[src/rtl/debug_request_responder.sv]
// CPU-side responder for the debug request/acknowledge handshake: decodes the latched
// command, runs it on the CPU bus or core run-control, then pulses ACKX.
module debug_request_responder #(
  parameter int unsigned AW            = 16,
  parameter int unsigned DW            = 16,
  parameter int unsigned TIMEOUT       = 255,
  parameter int unsigned ACK_CYCLES    = 2,
  parameter bit          HALT_ON_RESET = 1'b0
) (
  input  logic          CLK,
  input  logic          RESET,
  input  logic          REQX,
  input  logic [2:0]    OPCODE,
  input  logic [AW-1:0] ADDR,
  input  logic [DW-1:0] WDATA,
  output logic          ACKX,
  output logic [DW-1:0] RDATA,
  output logic          ERR,
  output logic          BUSY,
  output logic          BUS_REQ,
  input  logic          BUS_GNT,
  output logic [AW-1:0] BUS_ADDR,
  output logic [DW-1:0] BUS_DOUT,
  output logic          BUS_RD,
  output logic          BUS_WR,
  input  logic [DW-1:0] BUS_DIN,
  input  logic          BUS_RDY,
  output logic          HALTED,
  output logic          STEP
);

  localparam logic [2:0] OpRd     = 3'd1;
  localparam logic [2:0] OpWr     = 3'd2;
  localparam logic [2:0] OpHalt   = 3'd3;
  localparam logic [2:0] OpResume = 3'd4;
  localparam logic [2:0] OpStep   = 3'd5;
  localparam logic [2:0] OpRdInc  = 3'd6;
  localparam logic [2:0] OpWrInc  = 3'd7;

  localparam int unsigned TW = (TIMEOUT > 1) ? $clog2(TIMEOUT) : 1;
  localparam int unsigned CW = (ACK_CYCLES > 1) ? $clog2(ACK_CYCLES) : 1;
  localparam logic [TW-1:0] TLast = TW'(TIMEOUT - 1);
  localparam logic [CW-1:0] ALast = CW'(ACK_CYCLES - 1);

  typedef enum logic [2:0] {StIdle, StGrant, StAccess, StAck, StRelease} state_e;

  state_e          state_q;
  logic [2:0]      op_q;
  logic [DW-1:0]   wdata_q;
  logic [AW-1:0]   ptr_q;
  logic [TW-1:0]   tcnt_q;
  logic [CW-1:0]   acnt_q;
  logic            ackx_q, err_q, busy_q, bus_req_q, bus_rd_q, bus_wr_q, halted_q, step_q;
  logic [DW-1:0]   rdata_q, bus_dout_q;
  logic [AW-1:0]   bus_addr_q;

  logic is_rd, is_inc, done, tmo;

  always_comb begin
    is_rd  = (op_q == OpRd) || (op_q == OpRdInc);
    is_inc = (op_q == OpRdInc) || (op_q == OpWrInc);
    done   = (state_q == StAccess) && BUS_RDY;
    // Completion in ACCESS wins over a timeout landing on the same cycle.
    tmo    = !done && (tcnt_q == TLast);
  end

  always_ff @(posedge CLK or posedge RESET) begin
    if (RESET) begin
      state_q    <= StIdle;
      op_q       <= 3'd0;
      wdata_q    <= '0;
      ptr_q      <= '0;
      tcnt_q     <= '0;
      acnt_q     <= '0;
      ackx_q     <= 1'b0;
      rdata_q    <= '0;
      err_q      <= 1'b0;
      busy_q     <= 1'b0;
      bus_req_q  <= 1'b0;
      bus_addr_q <= '0;
      bus_dout_q <= '0;
      bus_rd_q   <= 1'b0;
      bus_wr_q   <= 1'b0;
      halted_q   <= HALT_ON_RESET;
      step_q     <= 1'b0;
    end else begin
      step_q <= 1'b0;
      unique case (state_q)
        StIdle: begin
          if (REQX) begin
            op_q    <= OPCODE;
            wdata_q <= WDATA;
            err_q   <= 1'b0;
            busy_q  <= 1'b1;
            case (OPCODE)
              OpRd, OpWr, OpRdInc, OpWrInc: begin
                if ((OPCODE == OpRd) || (OPCODE == OpWr)) ptr_q <= ADDR;
                bus_req_q <= 1'b1;
                tcnt_q    <= '0;
                state_q   <= StGrant;
              end
              default: begin
                if (OPCODE == OpHalt) halted_q <= 1'b1;
                if (OPCODE == OpResume) halted_q <= 1'b0;
                if (OPCODE == OpStep) begin
                  if (halted_q) step_q <= 1'b1;
                  else          err_q  <= 1'b1;
                end
                ackx_q  <= 1'b1;
                acnt_q  <= '0;
                state_q <= StAck;
              end
            endcase
          end
        end
        StGrant, StAccess: begin
          if (done || tmo) begin
            if (done && is_rd) rdata_q <= BUS_DIN;
            if (done && is_inc) ptr_q <= ptr_q + AW'(1);
            if (tmo) err_q <= 1'b1;
            bus_req_q  <= 1'b0;
            bus_rd_q   <= 1'b0;
            bus_wr_q   <= 1'b0;
            bus_addr_q <= '0;
            bus_dout_q <= '0;
            ackx_q     <= 1'b1;
            acnt_q     <= '0;
            state_q    <= StAck;
          end else begin
            tcnt_q <= tcnt_q + TW'(1);
            if ((state_q == StGrant) && BUS_GNT) begin
              bus_addr_q <= ptr_q;
              bus_rd_q   <= is_rd;
              bus_wr_q   <= !is_rd;
              if (!is_rd) bus_dout_q <= wdata_q;
              state_q    <= StAccess;
            end
          end
        end
        StAck: begin
          if (acnt_q == ALast) begin
            ackx_q  <= 1'b0;
            state_q <= StRelease;
          end else begin
            acnt_q <= acnt_q + CW'(1);
          end
        end
        StRelease: begin
          // Only a dropped REQX re-arms IDLE, so a stuck request cannot replay a command.
          if (!REQX) begin
            busy_q  <= 1'b0;
            state_q <= StIdle;
          end
        end
        default: state_q <= StIdle;
      endcase
    end
  end

  assign ACKX     = ackx_q;
  assign RDATA    = rdata_q;
  assign ERR      = err_q;
  assign BUSY     = busy_q;
  assign BUS_REQ  = bus_req_q;
  assign BUS_ADDR = bus_addr_q;
  assign BUS_DOUT = bus_dout_q;
  assign BUS_RD   = bus_rd_q;
  assign BUS_WR   = bus_wr_q;
  assign HALTED   = halted_q;
  assign STEP     = step_q;

endmodule

[config.mk]
export PLATFORM = ihp-sg13g2
export DESIGN_NAME = debug_request_responder
export DESIGN_NICKNAME = d
export VERILOG_FILES = /design/src/rtl/debug_request_responder.sv
export SDC_FILE = /design/constraint.sdc
export NUM_CORES = 1
export LEC_CHECK = 0
export BUFFER_PORTS_ARGS = -buffer_cell sg13g2_buf_2
export CELL_PAD_IN_SITES_DETAIL_PLACEMENT = 0
export CELL_PAD_IN_SITES_GLOBAL_PLACEMENT = 1
export CORE_ASPECT_RATIO = 0.75
export CORE_MARGIN = 25
export CORE_UTILIZATION = 39
export DETAILED_ROUTE_END_ITERATION = 7
export PLACE_DENSITY_LB_ADDON = 0.1
export SYNTH_ARGS = -nofsm -noshare
export SYNTH_HDL_FRONTEND = slang
export SYNTH_SLANG_ARGS = --single-unit
[constraint.sdc]
create_clock -name CLK -period 2.3 [get_ports CLK]
set_input_delay 0.23 -clock CLK [delete_from_list [all_inputs] [get_ports CLK]]
set_output_delay 0.23 -clock CLK [all_outputs]
set_load 0.03 [all_outputs]
Word level (Yosys, flattened, before mapping)
Cells that the tools add are included.
{"block": "word_totals", "wordCells": 136, "out_inout_bits": 56, "register_bits": 103, "inputBits": 56}
{"block": "classes", "eq_ne": 27, "addsub": 3, "n_reduce_logical": 32, "mux": 56, "bitwise_logic": 1}
{"op": "2-to-1 mux 16 bit", "count": 10}
{"op": "case mux 16 bit (2 select lines)", "count": 1}
{"op": "2-to-1 mux 1 bit", "count": 29}
{"op": "2-to-1 mux 8 bit", "count": 3}
{"op": "AND reduction 4 bit", "count": 6}
{"op": "equality test 3 bit, second input constant", "count": 7}
{"op": "inequality test 2 bit, second input constant", "count": 10}
{"op": "adder 16 x 1 -> 16 bit, second input constant", "count": 1}
{"op": "case mux 8 bit (2 select lines)", "count": 1}
{"op": "2-to-1 mux 3 bit", "count": 5}
{"op": "equality test 3 x 2 -> 1 bit, second input constant", "count": 4}
{"op": "case mux 3 bit (4 select lines)", "count": 1}
{"op": "equality test 3 x 1 -> 1 bit, second input constant", "count": 3}
{"op": "AND reduction 3 bit", "count": 3}
{"op": "adder 8 x 1 -> 8 bit, second input constant", "count": 1}
{"op": "equality test 8 bit, second input constant", "count": 1}
{"op": "nonzero test 2 bit", "count": 4}
{"op": "case mux 1 bit (2 select lines)", "count": 3}
{"op": "case mux 1 bit (3 select lines)", "count": 2}
{"op": "AND reduction 6 bit", "count": 1}
{"op": "logical AND 1 bit", "count": 5}
{"op": "AND reduction 5 bit", "count": 1}
{"op": "logical OR 1 bit", "count": 4}
{"op": "AND reduction 2 bit", "count": 2}
{"op": "other kinds (10)", "count": 11}

Depth between registers and ports, before layout
Gate-level depths: netlist (run 1).
{"block": "depth", "word_depth": 7, "ltp_mapped": 9, "mapped_depth_nobuf": 5}

Worst setup path after synthesis (run 1)
OpenSTA, ideal clock, no wires.
{"block": "synth_path", "path_kind": "register to register", "startpoint": "register state_q[0]", "endpoint": "register rdata_q[0], in the netlist RDATA[0]", "t_arrival_ps": 1132, "path_stages_with_launch": 9, "path_slack_ps": 1048, "period_less_slack_ps": 1252, "path_buffers": 4, "path_cell_list": "dfrbpq_1 buf_2 or2_1 buf_1 nor2_1 nand2_1 buf_1 buf_1 mux2_1"}
{"block": "synth_between", "elab_chain_cells": 6}
{"element": "start, declared", "line": "47", "rtl": "state_e state_q;"}
{"element": "start signal, assigned", "line": "69", "rtl": "state_q <= StIdle;"}
{"element": "start signal, assigned", "line": "100", "rtl": "state_q <= StGrant;"}
{"element": "start signal, assigned", "line": "111", "rtl": "state_q <= StAck;"}
{"element": "equality test 3 x 2 -> 1 bit", "line": "62, 88"}
{"element": "logical AND 1 bit", "line": "62", "rtl": "done = (state_q == StAccess) && BUS_RDY;"}
{"element": "logical NOT 1 bit", "line": "64", "rtl": "tmo = !done && (tcnt_q == TLast);"}
{"element": "logical AND 1 bit", "line": "64"}
{"element": "logical OR 1 bit", "line": "117", "rtl": "if (done || tmo) begin"}
{"element": "AND reduction 3 bit (no source line) (*)"}
{"element": "end signal, assigned", "line": "76", "rtl": "rdata_q <= '0;"}
{"element": "end signal, assigned", "line": "118", "rtl": "if (done && is_rd) rdata_q <= BUS_DIN;"}
{"element": "end, declared", "line": "54", "rtl": "logic [DW-1:0] rdata_q, bus_dout_q;"}
Every way passes the cells marked *; elsewhere a longest branch is shown, timed or not.
A chain may end at the register's enable or synchronous reset.

Worst setup path after layout (run 1)
{"block": "layout_path", "startpoint": "register state_q[0]", "endpoint": "register bus_addr_q[12], in the netlist BUS_ADDR[12]"}
{"block": "layout_between", "elab_chain_cells": 7}
{"element": "equality test 3 x 2 -> 1 bit", "line": "62, 88"}
{"element": "logical AND 1 bit", "line": "62"}
{"element": "logical NOT 1 bit", "line": "64"}
{"element": "logical AND 1 bit", "line": "64"}
{"element": "logical OR 1 bit", "line": "117"}
{"element": "nonzero test 2 bit (no source line)"}
{"element": "AND reduction 2 bit (no source line)"}
{"element": "end signal, assigned", "line": "132", "rtl": "bus_addr_q <= ptr_q;"}
{"element": "end, declared", "line": "55", "rtl": "logic [AW-1:0] bus_addr_q;"}
Several ways; a longest one is shown, not always the timed one.

==> impl_results.md, run 1 <==
* Yosys reg bits at 103
* Layout Nets at 699
* Via count at 3889
* Setup TNS Final at 0 ns
* Synthesized area per cell at 17.72 µm²
* Worst R2R Path Depth at 7
* Worst-skew pair later-pin latency at 0.30 ns
* Critical path data arrival time at 1.82 ns
* CP endpoint kind: register
* Worst EP required at 2.46 ns
* Detailed Place HPWL at 15000 µm
* Chip height at 179.8 µm
* Post-CTS Setup Inserts at 0
* Area grow syn2layout at 21.85%
* Failing checks: fanout limit
* Commonest cells after routing, fill and taps aside: buf_2 (111), dfrbpq_1 (103), o21ai_1 (70)
* VDD IR max at 16.05 mV
* Sink Count at 103
* Hold bufs inserted after CTS at 0
* Ratio of cells with drive above 1 in the final layout at 20.31%
* Least-Margin Pin Slew at 0.4014 ns
* Initial core utilization at 40.73%
* Fin. max-slew vios at 0
* H-Tree Depth at 4
* Initial DRC Count at 160
* Vias in the first global route at 4248
* Total gr overflow at 0
* Reg2reg start: state_q[0]
* Startpoint types: register
* Commonest non-fill, non-tap cell in the layout: buf_2
* Detailed Route WL at 19080 µm
* Root Driver: buf_8
* Metal3 wire len at 9026 µm
* Pre-CTS setup slack at 0.6018 ns
* N_diodes at 0
* RSZ-0062 raised after global routing: false
* Top Ports at 112
* Filler Cell Count at 1254
* Largest net degree at the start of global routing at 17
* Final setup violation count at 0
* Hold EP: STEP
* DRC Markers at 0
* Detailed Routing Iterations Pass 1 at 4
* DP Cell Count at 624
* Max_cap viols at 0
* First-pass GRT wire length at 28910 µm
* Hold WC Path Type: in -> reg
* Synth unique cells at 31
* Post-layout worst setup margin at 0.6452 ns
* Tmin final at 1.655 ns
* Flop2flop setup slack at 0.65 ns
* # rows at 33
* DIE AREA at 40080 µm²
* Final Cycle Share at 71.95%
* CTS tree: built
* Metal4 WL post-DR at 68 µm
* Number of CTS-inserted buffers at 17
* Register area share after synthesis at 57.64%
* CP max FO at 8
* Cell Area, Synth at 8754 µm²
* Clock-pin slew on the worst setup and hold paths at 0.03 ns
* Max-fanout violation count at 1
* Synth warn at 1
* Antenna Nets Post-Route at 0
* Min-delay src: OPCODE[1]
* Die W at 223 µm
* Slew HR at 83.99%
* Gates resized, CTS repair at 0
* Leakage at 0.7391 µW
* Syn Nets at 550
* Core box area at 21500 µm²
* Cell depth of the worst hold path at 2
* Max Freq at 0.6043 GHz
* R2R Path End: BUS_ADDR[12]
* CP Class: reg -> reg
* Setup Skew at 0.005343 ns
* Status: complete, but fails checks
* Pwr per Cell Area at 737.6 nW/µm²
* Routed len/inst at 29.35 µm
* Final non-filler cell total at 650
* # Taps at 0
* Via-to-Cell Ratio at 5.983
* Metal2 wire length at 9984 µm
* GRT Util Overall at 6.423%
* Synth Instances at 494
* Clk buf depth at 2
* Buffers on Ports at 111
* GPL Wtd Cong at 0.5123
* Fin. Hold Viols at 0
* Initial antenna violation count at 0
## sequential cells by signal, summed over array words and instances, names as in the netlist
name,flops
ERR,1
ptr_q,16
BUS_ADDR,16
BUS_REQ,1
STEP,1
BUS_WR,1
wdata_q,16
RDATA,16
BUSY,1
BUS_DOUT,16
ACKX,1
HALTED,1
op_q,3
acnt_q,1
state_q,3
tcnt_q,8
BUS_RD,1
## per-stage QoR
step | power (µW) | hold slack, ns | cell area (µm²) | util [%]
2_1_floorplan | 5510 | 0.2625 | 8754 | -
3_3_place_gp | 6274 | 0.2697 | 9869 | 45.91
3_5_place_dp | 6320 | 0.2733 | 9869 | 45.91
4_1_cts | 7943 | 0.1030 | 10670 | 49.62
5_1_grt | 8315 | 0.09414 | 10670 | 49.62
6_report | 7868 | 0.1171 | 10670 | 49.62
## synthesized netlist by cell type
| cell | number | area [µm²] |
|---|---|---|
| or3_1 | 1 | 12.70 |
| a21o_1 | 8 | 101.6 |
| a221oi_1 | 2 | 29.03 |
| buf_8 | 1 | 23.59 |
| nor3_1 | 10 | 90.72 |
| nand2_1 | 55 | 399.2 |
| xnor2_1 | 3 | 43.55 |
| nand3b_1 | 2 | 25.40 |
| buf_1 | 24 | 174.2 |
| and3_1 | 4 | 50.80 |
| nor4_2 | 2 | 43.55 |
| buf_4 | 1 | 14.52 |
| nor2b_1 | 2 | 18.14 |
| nand2b_1 | 6 | 54.43 |
| nor2_1 | 17 | 123.4 |
| buf_2 | 4 | 36.29 |
| nor4_1 | 5 | 54.43 |
| and4_1 | 1 | 14.52 |
| dfrbpq_1 | 103 | 5046 |
| or2_1 | 6 | 54.43 |
| or4_1 | 3 | 43.55 |
| a21oi_2 | 1 | 14.52 |
| and2_1 | 3 | 27.22 |
| nand3_1 | 17 | 154.2 |
| a21oi_1 | 28 | 254.0 |
| mux2_1 | 37 | 671.3 |
| nor3_2 | 1 | 16.33 |
| nand4_1 | 6 | 65.32 |
| a22oi_1 | 14 | 151.9 |
| o21ai_1 | 70 | 635.0 |
| inv_1 | 57 | 310.3 |
## kinds of logic (layout without fill, tap and decap cells)
family / after synthesis / count (layout) / share of synthesized area (%)
DFF: 103 / 103 / 57.64
and+or+nand+nor: 141 / 141 / 14.26
muxes: 37 / 37 / 7.669
buffers and inverters: 87 / 243 / 6.384
AOI/OAI and AO/OA: 123 / 123 / 13.55
xor gates and xnor gates: 3 / 3 / 0.4974
## worst max-delay path, cell delays in order (launching register included)
cell and delay (ns):
dfrbpq_1 0.19, buf_1 0.15, nor2b_1 0.16, nand3_1 0.31, nor2_1 0.33, buf_1 0.22, nand2_1 0.09, o21ai_1 0.05
## how the worst max path moves through the flow
stage	start	to	slack, ns
after floorplan	RESET	ACKX	0.09
after global placement	state_q[0]	BUS_ADDR[10]	0.62
after detailed placement	state_q[0]	BUS_ADDR[12]	0.60
after CTS	state_q[0]	BUS_ADDR[12]	0.60
after global routing	state_q[0]	BUS_ADDR[12]	0.42
final	state_q[0]	BUS_ADDR[12]	0.65
## cell type report
cell class | count | area (µm²) | area share, %
flip-flops and latches | 103 | 5046 | 47.30
multi-input cells | 304 | 3150 | 29.53
repair buffers | 160 | 1363 | 12.77
clock buffers | 17 | 749.3 | 7.025
inverters | 57 | 310.3 | 2.909
clock inverters | 9 | 48.99 | 0.4593
## where the power goes
group          switching, µW  internal, µW  total [µW]
registers                322          3520        3840
logic                   1500           930        2430
clock network            546          1050        1600
## per-layer routing
metal,up-vias,global-route usage [%],part of all wire [%]
Metal3,18,10.95,47
Metal2,1803,15.19,52
Metal5,-,0,0
Metal1,2068,-,-
Metal4,0,0,0.36
Power figures use the tool's default switching activity.
==> run 2, diff against run 1 <==
- CORE_UTILIZATION: 39 -> 44
- clock period: 2.3 -> 1.6 ns (I/O delays scaled with it)
==> impl_results.md, run 2 (synthesis results as in run 1) <==
* Crit path max-delay cell type: dfrbpq_1
* Detailed Place HPWL at 14940 µm
* Metal3 GRT Util at 11.92%
* Hold WS at 0.04933 ns
* CP endpoint kind: register
* Combinational power share at 31.2%
* Via count at 3948
* Largest net degree at the start of global routing at 17
* Max_cap viols at 0
* Cell depth of the worst hold path at 2
* Top Ports at 112
* Initial DRC Count at 204
* Commonest cells after routing, fill and taps aside: buf_2 (119), dfrbpq_1 (103), o21ai_1 (70)
* GPL Wtd Cong at 0.5477
* Initial core utilization at 46.05%
* Part of the power in registers at 48.7%
* Tmin final at 1.475 ns
* R2R Path End: ptr_q[10]
* Critical path data arrival time at 1.65 ns
* Via-to-Cell Ratio at 5.991
* Total gr overflow at 0
* Max Freq at 0.6780 GHz
* Max-fanout violation count at 1
* Pwr per Cell Area at 1055 nW/µm²
* Placed inst area at 9979 µm²
* Min-delay src: OPCODE[1]
* CP max FO at 8
* Hold EP: STEP
* Final Cycle Share at 92.18%
* Least-Margin Pin Slew at 0.4038 ns
* DIE AREA at 36650 µm²
* Clock-pin slew on the worst setup and hold paths at 0.03 ns
* Sw Ratio at 29.91%
* Reg2reg start: state_q[0]
* N_diodes at 0
* Storage element area at 5046 µm²
* Sink Count at 103
* CTS tree: built
* Setup Skew at 0.007671 ns
* Routed len/inst at 28.86 µm
* Post-route design area at 10780 µm²
* CP Class: reg -> reg
* Die W at 212.9 µm
* First-pass GRT wire length at 29160 µm
* DRC Markers at 0
* Root Driver: buf_8
* Gates resized, CTS repair at 0
* Clk buf depth at 2
* Leakage at 0.5884 µW
* Hold bufs inserted after CTS at 0
* Slew HR at 83.89%
* Flop2flop setup slack at 0.13 ns
* Vias in the first global route at 4248
* CP cell instances: buf_1 -> xnor2_1 -> nor2_1 -> buf_1 -> buf_1 -> buf_1 -> nand4_1 -> o21ai_1 -> a21oi_1
* # Taps at 0
* Setup TNS Final at 0 ns
* Startpoint types: register
* Worst R2R Path Depth at 9
* Hold WC Path Type: in -> reg
* Commonest non-fill, non-tap cell in the layout: buf_2
* H-Tree Depth at 4
* GR Util Metal2 at 16.73%
* Post-CTS Setup Inserts at 0
* Metal4 Use GR at 0.03677%
* GRT Util Overall at 7.037%
* Buffers on Ports at 111
* Status: complete, but fails checks
* Worst EP required at 1.78 ns
* Grt peak-use layer: Metal2
* Psw at 3401 µW
* Failing checks: fanout limit
* Detailed Routing Iterations Pass 1 at 4
* Initial antenna violation count at 0
* Internal at 7969 µW
* Filler Cell Count at 1013
* Detailed Route WL at 19020 µm
* Most frequent cell on the critical path: buf_1
* RSZ-0062 raised after global routing: false
* Final setup violation count at 0
* Layout Nets at 708
* Ratio of cells with drive above 1 in the final layout at 21.85%
* Area of the multi-input gates at 3150 µm²
* Fin. Hold Viols at 0
* Clk pwr share at 20.2%
* Core box area at 19010 µm²
* Worst-skew pair later-pin latency at 0.30 ns
* Number of CTS-inserted buffers at 17
* Antenna Nets Post-Route at 0
* Chip height at 172.2 µm
* Area grow syn2layout at 23.13%
* VDD IR max at 17.60 mV
* # rows at 31
* CP peak stage delay at 0.23 ns
* Fin. max-slew vios at 0
[run 2: cell types whose count changed in the layout (fill, tap and decap cells not counted)]
cell / change
buf_2: +8
buf_4: +2
buf_1: -2
inv_2: +1
inv_1: -1
buf_8: +1
[run 2: critical path, delay by kind of cell, from the launching register on]
kind                      cells  cell delay, ns
DFF                           1            0.23
buffers and inverters         4            0.65
and+or+nand+nor               2            0.23
AOI/OAI and AO/OA             2            0.14
xor gates and xnor gates      1            0.10
[run 2: worst max-delay path by stage]
stage,start,end,slack [ns]
floorplan,RESET,ACKX,0.33
global placement,state_q[0],tcnt_q[7],0.20
detailed placement,state_q[0],tcnt_q[7],0.14
CTS,state_q[0],tcnt_q[7],0.13
global route,state_q[0],tcnt_q[7],0.04
finish,state_q[0],ptr_q[10],0.13
[run 2: metrics by stage]
step / cells / setup WS (ns) / total power (µW) / utilization [%]
floorplan: 494 / 0.3311 / 7908 / -
global placement: 633 / 0.2015 / 9068 / 52.49
detailed placement: 633 / 0.1363 / 9127 / 52.49
CTS: 659 / 0.1260 / 11450 / 56.69
global route: 659 / 0.03913 / 12000 / 56.70
finish: 659 / 0.1251 / 11370 / 56.70
[run 2: layer usage]
metal	vias up	routed length, µm
Metal1	2089	-
Metal2	1813	9775
Metal3	46	9033
Metal4	0	210
Metal5	-	0
[run 2: final cells by class]
type,count,area share (%)
Timing Repair Buffer,169,13.67
Clock inverter,9,0.4545
Clock buffer,17,6.952
Inverter,57,2.895
Multi-Input combinational cell,304,29.22
Sequential cell,103,46.81
[run 2: power groups by stage]
stage	clock [µW]	combinational, µW	sequential [µW]
3_5_place_dp	0	3560	5570
5_1_grt	2430	3920	5640
2_1_floorplan	0	1970	5940
4_1_cts	2330	3580	5540
3_3_place_gp	0	3520	5550
6_report	2290	3540	5540
==> run 3, diff against run 2 <==
- HOLD_SLACK_MARGIN: default -> 0.05
==> impl_results.md, run 3 (synthesis results as in run 1) <==
* Status: complete, but fails checks
* Failing checks: fanout limit
* Core box area at 19010 µm²
* Final Cycle Share at 92.28%
* CP Buf/Inv Count at 4
* Pwr per Cell Area at 1015 nW/µm²
* Cell depth of the worst hold path at 2
* Detailed Routing Iterations Pass 1 at 4
* Reg2reg start: state_q[0]
* Worst R2R Path Depth at 9
* Detailed Route WL at 19550 µm
* Setup Skew at 0.008265 ns
* Setup TNS Final at 0 ns
* Area of the multi-input gates at 3150 µm²
* Total gr overflow at 0
* Root Driver: buf_8
* Sink Count at 103
* Most frequent cell on the critical path: buf_1
* N_diodes at 0
* Hold WS at 0.05756 ns
* VDD IR max at 17.61 mV
* GPL Wtd Cong at 0.5477
* CP endpoint kind: register
* Max-fanout violation count at 1
* H-Tree Depth at 4
* R2R Path End: ptr_q[10]
* CP peak stage delay at 0.23 ns
* Commonest non-fill, non-tap cell in the layout: buf_2
* Layout Nets at 737
* Post-route design area at 11250 µm²
* Startpoint types: register
* Max Freq at 0.6773 GHz
* Commonest cells after routing, fill and taps aside: buf_2 (119), dfrbpq_1 (103), o21ai_1 (70)
* CP cell instances: buf_1 -> xnor2_1 -> nor2_1 -> buf_1 -> buf_1 -> buf_1 -> nand4_1 -> o21ai_1 -> a21oi_1
* Top Ports at 112
* CP Class: reg -> reg
* Buffers on Ports at 111
* Initial DRC Count at 228
* First-pass GRT wire length at 30010 µm
* Worst EP required at 1.78 ns
* Clk buf depth at 2
* Vias in the first global route at 4388
* Final setup violation count at 0
* Max_cap viols at 0
* Area grow syn2layout at 28.54%
* Largest net degree at the start of global routing at 17
* Fin. max-slew vios at 0
* Filler Cell Count at 975
* DIE AREA at 36650 µm²
* GRT Util Overall at 7.245%
* Min-delay src: OPCODE[2]
* RSZ-0062 raised after global routing: false
* DRC Markers at 0
* Worst-skew pair later-pin latency at 0.30 ns
* Number of CTS-inserted buffers at 17
* CTS tree: built
* Clock-pin slew on the worst setup and hold paths at 0.03 ns
* Via count at 4044
* Slew HR at 83.86%
* Chip height at 172.2 µm
* Routed len/inst at 28.42 µm
* Flop2flop setup slack at 0.12 ns
* Hold EP: HALTED
* Hold WC Path Type: in -> reg
* # Taps at 0
* Detailed Place HPWL at 14940 µm
* Crit path max-delay family: buffers and inverters
* Initial antenna violation count at 0
* Initial core utilization at 46.05%
* Critical path data arrival time at 1.65 ns
* Storage element area at 5046 µm²
* Tmin final at 1.476 ns
* Via-to-Cell Ratio at 5.878
* Crit path max-delay cell type: dfrbpq_1
* Die W at 212.9 µm
* Ratio of cells with drive above 1 in the final layout at 20.93%
* # rows at 31
* Placed inst area at 9979 µm²
* CP max FO at 8
* Fin. Hold Viols at 0
* Leakage at 0.5703 µW
* Least-Margin Pin Slew at 0.4048 ns
* Antenna Nets Post-Route at 0
==> run 3: worst reg2reg max path, stage by stage, from the launching register on <==
cell and delay, ns:
dfrbpq_1 0.23, buf_1 0.13, xnor2_1 0.10, nor2_1 0.09, buf_1 0.18, buf_1 0.16, buf_1 0.18, nand4_1 0.14
o21ai_1 0.07, a21oi_1 0.07
==> run 3: per-stage QoR <==
stage | setup WS (ns) | power (µW) | util (%) | std cells
after global placement | 0.2015 | 9068 | 52.49 | 633
after floorplan | 0.3311 | 7908 | - | 494
after CTS | 0.1260 | 11490 | 59.01 | 686
final | 0.1236 | 11420 | 59.19 | 688
after detailed placement | 0.1363 | 9127 | 52.49 | 633
after global routing | 0.03913 | 12050 | 59.19 | 688
==> run 3: area by class of cell <==
| cell class | count | area share [%] |
|---|---|---|
| flip-flops and latches | 103 | 44.84 |
| multi-input cells | 304 | 27.99 |
| repair buffers | 198 | 17.30 |
| clock buffers | 17 | 6.659 |
| inverters | 57 | 2.773 |
| clock inverters | 9 | 0.4353 |
==> run 3: what timing repair did <==
item                                   in CTS  in global routing
hold buffers                               27                  2
setup endpoints to repair                   0                  3
gates resized for setup                     0                  1
endpoints found under the hold margin      27                  2
setup buffers                               0                  0
==> run 3: how the worst max path moves through the flow <==
stage               cells past startpoint  slack, ns        from        end
finish                                  9       0.12  state_q[0]  ptr_q[10]
global route                            9       0.04  state_q[0]  tcnt_q[7]
detailed placement                      9       0.14  state_q[0]  tcnt_q[7]
CTS                                     9       0.13  state_q[0]  tcnt_q[7]
global placement                        9       0.20  state_q[0]  tcnt_q[7]
floorplan                               1       0.33       RESET       ACKX
==> run 3: layer usage <==
metal   share of wire [%]  up-vias  wire (µm)  global-route usage (%)
Metal3                 47       35       9124                   12.12
Metal5                  0        -          0                       0
Metal1                  -     2148          -                       -
Metal4               0.93        0        182                 0.03677
Metal2                 52     1861      10240                   17.43
==> run 3: where the power goes <==
part,switching [µW],internal [µW]
logic,2160,1430
registers,477,5060
clock network,778,1510
total,3420,8010
